--- config.mk ---
export PLATFORM = ihp-sg13g2
export DESIGN_NAME = ctrl_bus_arbiter
export DESIGN_NICKNAME = d
export VERILOG_FILES = /design/src/rtl/ctrl_bus_pkg.sv /design/src/rtl/ctrl_bus_arbiter_rr_pick.sv /design/src/rtl/ctrl_bus_arbiter.sv
export SDC_FILE = /design/constraint.sdc
export NUM_CORES = 1
export LEC_CHECK = 0
export BUFFER_PORTS_ARGS = -buffer_cell sg13g2_buf_2
export CAP_MARGIN = 25
export CORE_UTILIZATION = 50
export DETAILED_ROUTE_END_ITERATION = 8
export PLACE_DENSITY = 0.91
export SLEW_MARGIN = 40
export SYNTH_ARGS = -nofsm -noshare
export SYNTH_HDL_FRONTEND = slang
export SYNTH_SLANG_ARGS = --single-unit
--- constraint.sdc ---
create_clock -name clk -period 1.8 [get_ports clk]
set_input_delay 0.36 -clock clk [delete_from_list [all_inputs] [get_ports clk]]
set_output_delay 0.36 -clock clk [all_outputs]
set_load 0.03 [all_outputs]
--- src/rtl/ctrl_bus_pkg.sv ---
// Shared types and defaults for the control-bus arbiter.
// Holds widths, the FSM state encoding and the grant timeout default.
package ctrl_bus_pkg;

  localparam int N_REQ       = 4;
  localparam int CB_W        = 17;
  localparam int TIMEOUT_DEF = 255;
  localparam int CNT_W       = 8;

  typedef enum logic [1:0] {
    IDLE    = 2'b00,
    GRANT   = 2'b01,
    RELEASE = 2'b10
  } state_e;

endpackage

--- src/rtl/ctrl_bus_arbiter_rr_pick.sv ---
// Round-robin priority encoder: first set req bit at or above ptr, mod 4.
// Ports: req, ptr in; winner index and valid out (combinational).
module rr_pick
  import ctrl_bus_pkg::*;
(
  input  logic [N_REQ-1:0] req,
  input  logic [1:0]       ptr,
  output logic [1:0]       winner,
  output logic             valid
);

  logic [1:0] idx;

  // Scan offsets high to low so the smallest offset from ptr wins last.
  always_comb begin
    winner = 2'd0;
    valid  = 1'b0;
    idx    = 2'd0;
    for (int k = N_REQ - 1; k >= 0; k--) begin
      idx = ptr + 2'(k);
      if (req[idx]) begin
        winner = idx;
        valid  = 1'b1;
      end
    end
  end

endmodule

--- src/rtl/ctrl_bus_arbiter.sv ---
// Four-way round-robin control-bus arbiter with grant timeout.
// Ports: clk, reset, req, done, cbus_in, clr_err in; gnt, owner, busy,
// cbus_out, timeout_err out.
module ctrl_bus_arbiter #(
  parameter int N_REQ   = ctrl_bus_pkg::N_REQ,
  parameter int CB_W    = ctrl_bus_pkg::CB_W,
  parameter int TIMEOUT = ctrl_bus_pkg::TIMEOUT_DEF
) (
  input  logic                    clk,
  input  logic                    reset,
  input  logic [N_REQ-1:0]        req,
  input  logic [N_REQ-1:0]        done,
  input  logic [N_REQ*CB_W-1:0]   cbus_in,
  input  logic                    clr_err,
  output logic [N_REQ-1:0]        gnt,
  output logic [1:0]              owner,
  output logic                    busy,
  output logic [CB_W-1:0]         cbus_out,
  output logic                    timeout_err
);

  import ctrl_bus_pkg::*;

  localparam logic [CNT_W-1:0] TO_LAST = CNT_W'(TIMEOUT - 1);

  state_e             state_q, state_d;
  logic [N_REQ-1:0]   gnt_q, gnt_d;
  logic [1:0]         owner_q, owner_d;
  logic [1:0]         ptr_q, ptr_d;
  logic [CNT_W-1:0]   cnt_q, cnt_d;
  logic               err_q, err_d;
  logic               err_set;
  logic               rel;
  logic [1:0]         pick_winner;
  logic               pick_valid;

  rr_pick u_pick (
    .req    (req),
    .ptr    (ptr_q),
    .winner (pick_winner),
    .valid  (pick_valid)
  );

  // Only the owner's done/req can end a grant.
  assign rel = done[owner_q] | ~req[owner_q];

  always_comb begin
    state_d = state_q;
    gnt_d   = gnt_q;
    owner_d = owner_q;
    ptr_d   = ptr_q;
    cnt_d   = cnt_q;
    err_set = 1'b0;
    unique case (state_q)
      IDLE: begin
        if (pick_valid) begin
          state_d              = GRANT;
          gnt_d                = '0;
          gnt_d[pick_winner]   = 1'b1;
          owner_d              = pick_winner;
          ptr_d                = pick_winner + 2'd1;
          cnt_d                = '0;
        end
      end
      GRANT: begin
        if (rel) begin
          state_d = RELEASE;
          gnt_d   = '0;
        end else if (cnt_q == TO_LAST) begin
          state_d = RELEASE;
          gnt_d   = '0;
          err_set = 1'b1;
        end else begin
          cnt_d = cnt_q + CNT_W'(1);
        end
      end
      RELEASE: begin
        state_d = IDLE;
      end
      default: begin
        state_d = IDLE;
        gnt_d   = '0;
      end
    endcase
    // A new timeout outranks a simultaneous clear.
    if (err_set)      err_d = 1'b1;
    else if (clr_err) err_d = 1'b0;
    else              err_d = err_q;
  end

  always_ff @(posedge clk) begin
    if (reset) begin
      state_q <= IDLE;
      gnt_q   <= '0;
      owner_q <= 2'd0;
      ptr_q   <= 2'd0;
      cnt_q   <= '0;
      err_q   <= 1'b0;
    end else begin
      state_q <= state_d;
      gnt_q   <= gnt_d;
      owner_q <= owner_d;
      ptr_q   <= ptr_d;
      cnt_q   <= cnt_d;
      err_q   <= err_d;
    end
  end

  assign gnt         = gnt_q;
  assign owner       = owner_q;
  assign busy        = (state_q != IDLE);
  assign timeout_err = err_q;
  assign cbus_out    = (state_q == GRANT)
                     ? cbus_in[owner_q*CB_W +: CB_W]
                     : '0;

endmodule

# Yosys cells after proc, flatten, opt, wreduce, memory -nomap -nowiden
# Cells that the tools add are included.
[totals]
out_inout_bits = 25
elab_cells = 79
regBits = 19
in_bits = 79
[classes]
n_reduce_logical = 9
muxes = 40
n_lt_le_gt_ge = 7
n_eq_ne = 7
n_addsub = 5
bitwise = 3
multipliers = 1
shifts = 1
[ops]
columns = ["cell", "n"]
rows = [
  ["$shiftx A68 B8 Y17", 1],
  ["$mux W8", 3],
  ["$lt A2 B3 Y1 const B", 6],
  ["$mux W17", 1],
  ["$mux W1", 16],
  ["$pmux W8 S2", 1],
  ["$mux W2", 7],
  ["$bmux W1 S2", 6],
  ["$mux W4", 3],
  ["$pmux W4 S3", 1],
  ["$add A8 B1 Y8 const B", 1],
  ["$eq A8 B8 Y1 const B", 1],
  ["$mul A2 B5 Y7 const B", 1],
  ["$ne A2 B2 Y1 const B", 3],
  ["$reduce_bool A2 Y1", 3],
  ["$add A2 B1 Y2 const B", 2],
  ["$add A2 B2 Y2 const B", 2],
  ["$pmux W2 S2", 1],
  ["$reduce_and A2 Y1", 2],
  ["$reduce_and A4 Y1", 1],
  ["$ne A3 B3 Y1 const B", 1],
  ["$reduce_and A3 Y1", 1],
  ["$demux W1 S2", 1],
  ["$eq A2 B1 Y1 const B", 1],
  ["6 further kinds", 7],
]

# Depth between registers and ports, before layout
# Gate-level depths: netlist (run 1).
[logic_depth]
word_depth = 13
mapped_depth = 7
depth_no_buf = 5

# Modules after synthesis
# Synthesis (run 1) repeated with hierarchy kept, for this count alone.
[unflattened]
cells_unflattened = 183
area_unflattened_um2 = 3117.1
[modules_own_cells]
columns = ["module", "cells_per_inst", "area_each_um2", "n_inst", "seq_area_each_um2"]
rows = [
  ["ctrl_bus_arbiter", 170, 2982.9, 1, 930.8],
  ["rr_pick", 13, 134.3, 1, 0.0],
]

# Worst setup path after synthesis (run 1)
# No wires, ideal clock.
[synth_path]
kind = "reg2out"
startpoint = "register owner_q[0] (netlist: owner[0])"
endpoint = "output port cbus_out[0]"
required_time_ns = 1.440
arrival_ns = 1.030
path_stages_with_launch = 5
path_slack_ns = 0.410
path_cell_list = "dfrbpq_1 -> buf_8 -> buf_2 -> mux4_1 -> and2_1"
[synth_via]
elab_chain_len = 3
[synth_rtl]
columns = ["element", "line", "rtl"]
rows = [
  ["start, declared", "ctrl_bus_arbiter.sv:28", "logic [1:0] owner_q, owner_d;"],
  ["start signal, assigned", "ctrl_bus_arbiter.sv:102", "owner_q <= owner_d;"],
  ["$mul A2 B5 Y7", "ctrl_bus_arbiter.sv:114", "? cbus_in[owner_q*CB_W +: CB_W]"],
  ["$shiftx A68 B8 Y17", "ctrl_bus_arbiter.sv:114", ""],
  ["$mux W17", "ctrl_bus_arbiter.sv:114", ""],
  ["end, declared", "ctrl_bus_arbiter.sv:18", "output logic [CB_W-1:0] cbus_out,"],
]
# No other way between the ends.

# Final worst setup path (run 1)
[layout_path]
startpoint = "register owner_q[0] (netlist: owner[0])"
endpoint = "output port cbus_out[3]"
# The elaborated chain is that of the path after synthesis.

==> impl_metrics.ini, run 1 <==
[status]
status = completed

[setup_path]
timing.critical_path.fanout_max = 6
criticalPathCategory = register to output port
startpoint_type = register
timing.reg2reg.setup_slack_ns = 0.57
cpPeakStageDelay_ns = 0.29
worstPathArrival_ns = 1.17
critical-path-slowest-cell = sg13g2_mux4_1
critical_path.cell_chain = buf_1, mux4_1, and2_1, buf_2
crit_required_ns = 1.44
end_kind = output port

[clock_network]
cts_tree = done
cts_post_setup_buffers_inserted = 0
clk_latency_ns = 0.19
cts-buffers-inserted = 5
clock_sinks = 19
post_cts_resize_count = 0
clk_path_buf_depth = 2
htree_levels = 2
clkTransAtPathRegs_ns = 0.04
postCtsHoldBufs = 0
root_buffer = sg13g2_buf_4

[drt]
post_drt_wl_per_cell_um = 27.0
postRouteAntennaNets = 0
metal3RoutedLength_um = 3000
wirelength_um = 8070
wirelength_metal2_um = 4840
detail_route.iter0.violations = 128
per_cell_via_count_in_the_routed_design = 5.81
detailroute.wirelength.metal4_um = 228
first_pass_iters = 4
routed-via-count = 1736
route.detailed.drc = 0

[global_routing]
gr-max-usage-layer = Metal2
grt_start_max_net_pins = 9
grt_overflow_total = 0
groute.layer.metal2.usage_pct = 26.0
number_of_antenna_violations_at_the_first_check_in_global_routing = 0
groute.layer.metal3.usage_pct = 11.4
gr-usage-metal4_pct = 0.157
grt_pass1_wl_um = 12000
first_global_vias = 1744
grt_use_total_pct = 8.91

[synthesis]
yosys.area.top_type_share_pct = 32.3
yosys.area.top_type = sg13g2_dfrbpq_1
number_of_flip_flops_and_latches_in_the_synthesized_netlist = 19
synth_cells = 171
yosys.cell_types.count = 29
synth_area_mm2 = 0.00288
yosys.area_share.xor_xnor_pct = 0
synth_comb_area_leader = simple AND/OR/NAND/NOR gates
yosys.area_share.simple_pct = 25.7
yosys_warnings = 1
post_synth_main_area_contributors = sg13g2_dfrbpq_1 32%, sg13g2_mux4_1 24%, sg13g2_and2_1 6.6%
yosys-mux-area-fraction_pct = 25.7
synthesis.area_per_instance_um2 = 16.8
synth.yosys.seq_area_share_pct = 32.3
compound_cell_area_share_of_the_yosys_netlist_pct = 10.7

[timing]
clock-skew-final_ns = 0.00290
final.setup.tns_ns = 0
finalCritPeriodShare_pct = 84.9
worstMarginPinSlew_ns = 0.413
post-route-min-period_ns = 1.53
peak_freq_mhz = 655
final_hold_viol_count = 0
finalSetupViolations = 0
rsz0062_at_grt = false
max_slew_margin_pct = 83.5
timing_max_transition_violations_final = 0
fanout_violations = 0

[power]
ir_worst_vdd_mv = 4.84
power.density_mw_per_mm2 = 318
total_leakage_power_nw = 113
power_mw = 1.27

[finish]
final_cells = 299
area_occupied_by_multi_input_gates_mm2 = 0.00179
layout.cell_area.non_filler_mm2 = 0.00400
num_antenna_cells = 0
share_of_post_route_cells_with_drive_strength_above_1_pct = 37.5
postLayoutCoreUtil_pct = 73.9
area.growth.synth_to_final_pct = 38.7
final_common_cell = sg13g2_buf_2
final_nets = 379
n_fill_cell = 257
commonest_cells_after_routing_fill_and_taps_aside = 104 x sg13g2_buf_2, 21 x sg13g2_and2_1, 19 x sg13g2_dfrbpq_1, 19 x sg13g2_tiehi, 18 x sg13g2_mux4_1
sequential_cell_area_um2 = 931

[die]
floorplan.io_pins = 104
well_tap_count = 0
floorplan.die_area_mm2 = 0.0123
core_region_area_mm2 = 0.00541
die_y_um = 111
core.rowCount = 19
initial_utilization_pct = 53.2
dieWidth_um = 111

[placed_design]
dp.cells = 293
placed_wire_length_estimate_um = 7020
portBuffers = 103
post_dp_cell_area_mm2 = 0.00392
gp_congestion = 0.512

[flow_run]
drv.max_cap_violation_count = 0

[worst_hold_path]
hold_path.class = primary input to register
[per-layer routing]
metal / part of all wire, % / vias up
Metal3: 37 / 48
Metal1: - / 899
Metal5: 0 / -
Metal4: 2.8 / 0
Metal2: 60 / 789
[cell type report]
cell class / instances / share of cell area (%)
Clock buffer: 5 / 1.82
Clock inverter: 1 / 0.136
Inverter: 7 / 0.953
Multi-Input combinational cell: 133 / 44.8
Sequential cell: 19 / 23.3
Tie cell: 19 / 3.45
Timing Repair Buffer: 115 / 25.6
[per-stage QoR]
step,setup WS (ns),hold WS [ns]
2_1_floorplan,0.410,0.296
3_3_place_gp,0.450,0.302
3_5_place_dp,0.417,0.303
4_1_cts,0.254,0.302
5_1_grt,0.198,0.295
6_report,0.272,0.303
[critical path: cells and delay by family (launching register included)]
| family | cells | cell delay [ns] |
|---|---|---|
| buffers and inverters | 2 | 0.37 |
| flip-flops | 1 | 0.24 |
| multiplexers | 1 | 0.29 |
| AND/OR/NAND/NOR | 1 | 0.09 |
[synth_stat cells]
master	number
sg13g2_and3_1	1
sg13g2_nand2b_1	8
sg13g2_a21oi_1	10
sg13g2_and2_1	21
sg13g2_mux4_1	18
sg13g2_buf_8	2
sg13g2_nor4_1	1
sg13g2_mux2_1	3
sg13g2_tiehi	1
sg13g2_nor3_1	7
sg13g2_o21ai_1	13
sg13g2_nor2_1	12
sg13g2_a21o_1	1
sg13g2_inv_1	7
sg13g2_nor4_2	1
sg13g2_nand3_1	7
sg13g2_a221oi_1	3
sg13g2_dfrbpq_1	19
sg13g2_or2_1	2
sg13g2_nor2b_1	3
sg13g2_buf_2	2
sg13g2_a22oi_1	4
sg13g2_buf_1	7
sg13g2_nand2_1	11
sg13g2_nor3_2	1
sg13g2_nand3b_1	2
sg13g2_and4_1	1
sg13g2_nand2b_2	1
sg13g2_nand4_1	2
[final timing paths]
| path | from | end | cells past startpoint |
|---|---|---|---|
| worst max-delay path | owner[0] | cbus_out[3] | 4 |
| worst min-delay path | reset | timeout_err | 2 |
| worst min register to register | gnt[3] | gnt[3] | 2 |
| worst max register to register | ptr_q[1] | ptr_q[1] | 4 |
[sequential cells by signal, summed over array words and instances, names as in the netlist]
signal       count
owner            2
timeout_err      1
cnt_q            8
gnt              4
ptr_q            2
state_q          2
[cell families (layout without fill, tap and decap cells)]
family	Yosys count	in the layout
DFF	19	19
other	1	19
muxes	21	21
buffers and inverters	18	128
and+or+nand+nor	81	81
AOI/OAI and AO/OA	31	31
[report_power, final]
group	switching [mW]	internal [mW]
clock network	0.0926	0.104
registers	0.0191	0.607
logic	0.216	0.232
Power figures use the tool's default switching activity.
==> inputs of run 2 (changes only) <==
--- a/config.mk
+++ b/config.mk
@@ -5,11 +5,12 @@
 export SDC_FILE = /design/constraint.sdc
 export NUM_CORES = 1
 export LEC_CHECK = 0
+export ABC_AREA = 1
 export BUFFER_PORTS_ARGS = -buffer_cell sg13g2_buf_2
 export CAP_MARGIN = 25
-export CORE_UTILIZATION = 50
+export CORE_UTILIZATION = 44
 export DETAILED_ROUTE_END_ITERATION = 8
-export PLACE_DENSITY = 0.91
+export PLACE_DENSITY = 0.82
 export SLEW_MARGIN = 40
 export SYNTH_ARGS = -nofsm -noshare
 export SYNTH_HDL_FRONTEND = slang
==> constraint.sdc (replaced) <==
create_clock -name clk -period 1.4 [get_ports clk]
set_input_delay 0.28 -clock clk [delete_from_list [all_inputs] [get_ports clk]]
set_output_delay 0.28 -clock clk [all_outputs]
set_load 0.03 [all_outputs]
==> impl_metrics.ini, run 2 <==
[clock_network]
clk_path_buf_depth = 2
cts-buffers-inserted = 5
htree_levels = 2
clkTransAtPathRegs_ns = 0.04
clk_latency_ns = 0.19
root_buffer = sg13g2_buf_4
cts_tree = done
clock_sinks = 19

[synthesis]
yosys.area.top_type = sg13g2_dfrbpq_1
synth_cells = 306
yosys_warnings = 1
synthesis.area_per_instance_um2 = 10.9
synthTopCellsByCount = 56 x sg13g2_a21oi_1, 40 x sg13g2_nand2_1, 37 x sg13g2_nand2b_1
synth.yosys.seq_area_share_pct = 27.8
yosys.cell_types.count = 25
synth_area_mm2 = 0.00335
yosys.area.top_type_share_pct = 27.8
synthFlopType = sg13g2_dfrbpq_1
post_synth_main_area_contributors = sg13g2_dfrbpq_1 28%, sg13g2_a21oi_1 15%, sg13g2_nand2b_1 10%
number_of_flip_flops_and_latches_in_the_synthesized_netlist = 19
yosysMostFrequentCell = sg13g2_a21oi_1

[setup_path]
timing.critical_path.fanout_max = 7
end_kind = output port
crit_required_ns = 1.12
startpoint_type = register
worstPathArrival_ns = 1.07
criticalPathCategory = register to output port

[drt]
first_pass_iters = 4
wirelength_um = 9320
per_cell_via_count_in_the_routed_design = 5.12
routed-via-count = 2365
post_drt_wl_per_cell_um = 20.2
detail_route.iter0.violations = 144
postRouteAntennaNets = 0
route.detailed.drc = 0

[timing]
post-route-min-period_ns = 1.35
rsz0062_at_grt = true
peak_freq_mhz = 741
fanout_violations = 0
max_slew_margin_pct = 88.1
worstMarginPinSlew_ns = 0.298
finalCritPeriodShare_pct = 96.4
final_hold_viol_count = 0
clock-skew-final_ns = 0.00762
finalSetupViolations = 0
timing_max_transition_violations_final = 0

[global_routing]
first_global_vias = 2212
number_of_antenna_violations_at_the_first_check_in_global_routing = 0
grt_use_total_pct = 8.08
grt_pass1_wl_um = 13600
grt_overflow_total = 0
grt_start_max_net_pins = 9

[die]
die_y_um = 122
dieWidth_um = 122
core.rowCount = 22
floorplan.io_pins = 104
initial_utilization_pct = 46.3
well_tap_count = 0
floorplan.die_area_mm2 = 0.0149
core_region_area_mm2 = 0.00722

[power]
pwr-share-comb_pct = 64.6
clock_power_share_pct = 7.3
intPower_mw = 1.95
total_leakage_power_nw = 178
seqPwrFrac_pct = 28.1
power_mw = 3.47
ir_worst_vdd_mv = 9.64
power.switching_mw = 1.52
power.density_mw_per_mm2 = 721
netSwitchingFraction_pct = 43.8

[finish]
register_with_the_most_flip_flops = cnt_q
largest_register_ffs = 8
commonest_cells_after_routing_fill_and_taps_aside = 105 x sg13g2_buf_2, 56 x sg13g2_a21oi_1, 40 x sg13g2_nand2_1
n_fill_cell = 395
num_antenna_cells = 0
area_occupied_by_multi_input_gates_mm2 = 0.00203
sequential_cell_area_um2 = 934
final_common_cell = sg13g2_buf_2
postLayoutCoreUtil_pct = 66.7
area.growth.synth_to_final_pct = 44.0
final_nets = 542
share_of_post_route_cells_with_drive_strength_above_1_pct = 30.3
layout.cell_area.non_filler_mm2 = 0.00482

[flow_run]
drv.max_cap_violation_count = 0

[placed_design]
portBuffers = 103
placed_wire_length_estimate_um = 7940
gp_congestion = 0.480
post_dp_cell_area_mm2 = 0.00455

[worst_hold_path]
hold_path.class = primary input to register

[status]
status = completed
-- run 2: changes by cell type in the layout (fill, tap and decap cells not counted), sizes merged, moves of 3 or more --
cell / change
nand2b: +28
a22oi: -4
mux2: -3
and2: -20
o21ai: +8
a21oi: +46
a221oi: -3
nand3: +16
nand2: +39
nor2: +16
mux4: -18
buf: +30
inv: +35
-- run 2: path summary, 6_finish.rpt --
| check | startpoint | endpoint | slack, ns | depth (start not counted) |
|---|---|---|---|---|
| worst min-delay path | reset | gnt[3] | 0.23 | 2 |
| worst min register to register | cnt_q[5] | cnt_q[5] | 0.30 | 2 |
| worst max register to register | owner[0] | cnt_q[1] | 0.09 | 12 |
| worst max-delay path | owner[0] | cbus_out[0] | 0.05 | 8 |
-- run 2: stage by stage --
| stage | setup WS (ns) | hold WS [ns] | setup TNS, ns | instances |
|---|---|---|---|---|
| floorplan | 0.205 | 0.271 | 0 | 324 |
| global placement | 0.111 | 0.284 | 0 | 447 |
| detailed placement | 0.0726 | 0.291 | 0 | 449 |
| CTS | 0.00951 | 0.226 | 0 | 456 |
| global route | -0.0475 | 0.238 | -0.378 | 462 |
| finish | 0.0499 | 0.232 | 0 | 462 |
-- run 2: area by class of cell --
cell class / instances / area share, %
Timing Repair Buffer: 145 / 28.8
Sequential cell: 19 / 19.4
Tie cell: 19 / 2.86
Inverter: 42 / 5.19
Multi-Input combinational cell: 231 / 42.2
Clock buffer: 5 / 1.51
Clock inverter: 1 / 0.113
-- run 2: layer usage --
layer / global-route usage [%] / wire, µm / part of all wire, % / up-vias
Metal1: - / - / - / 1293
Metal2: 21.0 / 4780 / 51 / 1036
Metal3: 12.3 / 4400 / 47 / 36
Metal4: 0 / 149 / 1.6 / 0
Metal5: 0 / 0 / 0 / -
-- run 2: power by group through the flow --
stage | sequential (mW) | combinational (mW) | clock, mW
after global placement | 0.978 | 1.93 | 0
after CTS | 0.971 | 2.03 | 0.262
after detailed placement | 0.984 | 2.00 | 0
after floorplan | 1.03 | 1.32 | 0
final | 0.977 | 2.24 | 0.254
after global routing | 0.990 | 2.46 | 0.285
-- run 2: worst max-delay path, stage by stage, from the launching register on --
cell	delay [ns]
sg13g2_dfrbpq_2	0.21
sg13g2_inv_4	0.04
sg13g2_buf_16	0.08
sg13g2_buf_1	0.07
sg13g2_buf_1	0.10
sg13g2_a21oi_1	0.10
sg13g2_o21ai_1	0.07
sg13g2_a21oi_1	0.08
sg13g2_buf_2	0.14
-- run 2: timing repair --
action,4_1_cts,5_1_grt
cloned,0,0
hold buffers,0,0
pin swaps,0,2
setup buffers,1,6
endpoints found under the setup margin,13,24
gates resized for setup,4,17
-- run 2: logic make-up (layout without fill, tap and decap cells) --
logic type	after synthesis	count (layout)	share of synthesized area (%)
AOI/OAI and AO/OA	78	78	21.2
xor gates and xnor gates	2	2	0.867
buffers and inverters	55	193	11.3
DFF	19	19	27.8
other	1	19	0.217
and+or+nand+nor	151	151	38.6
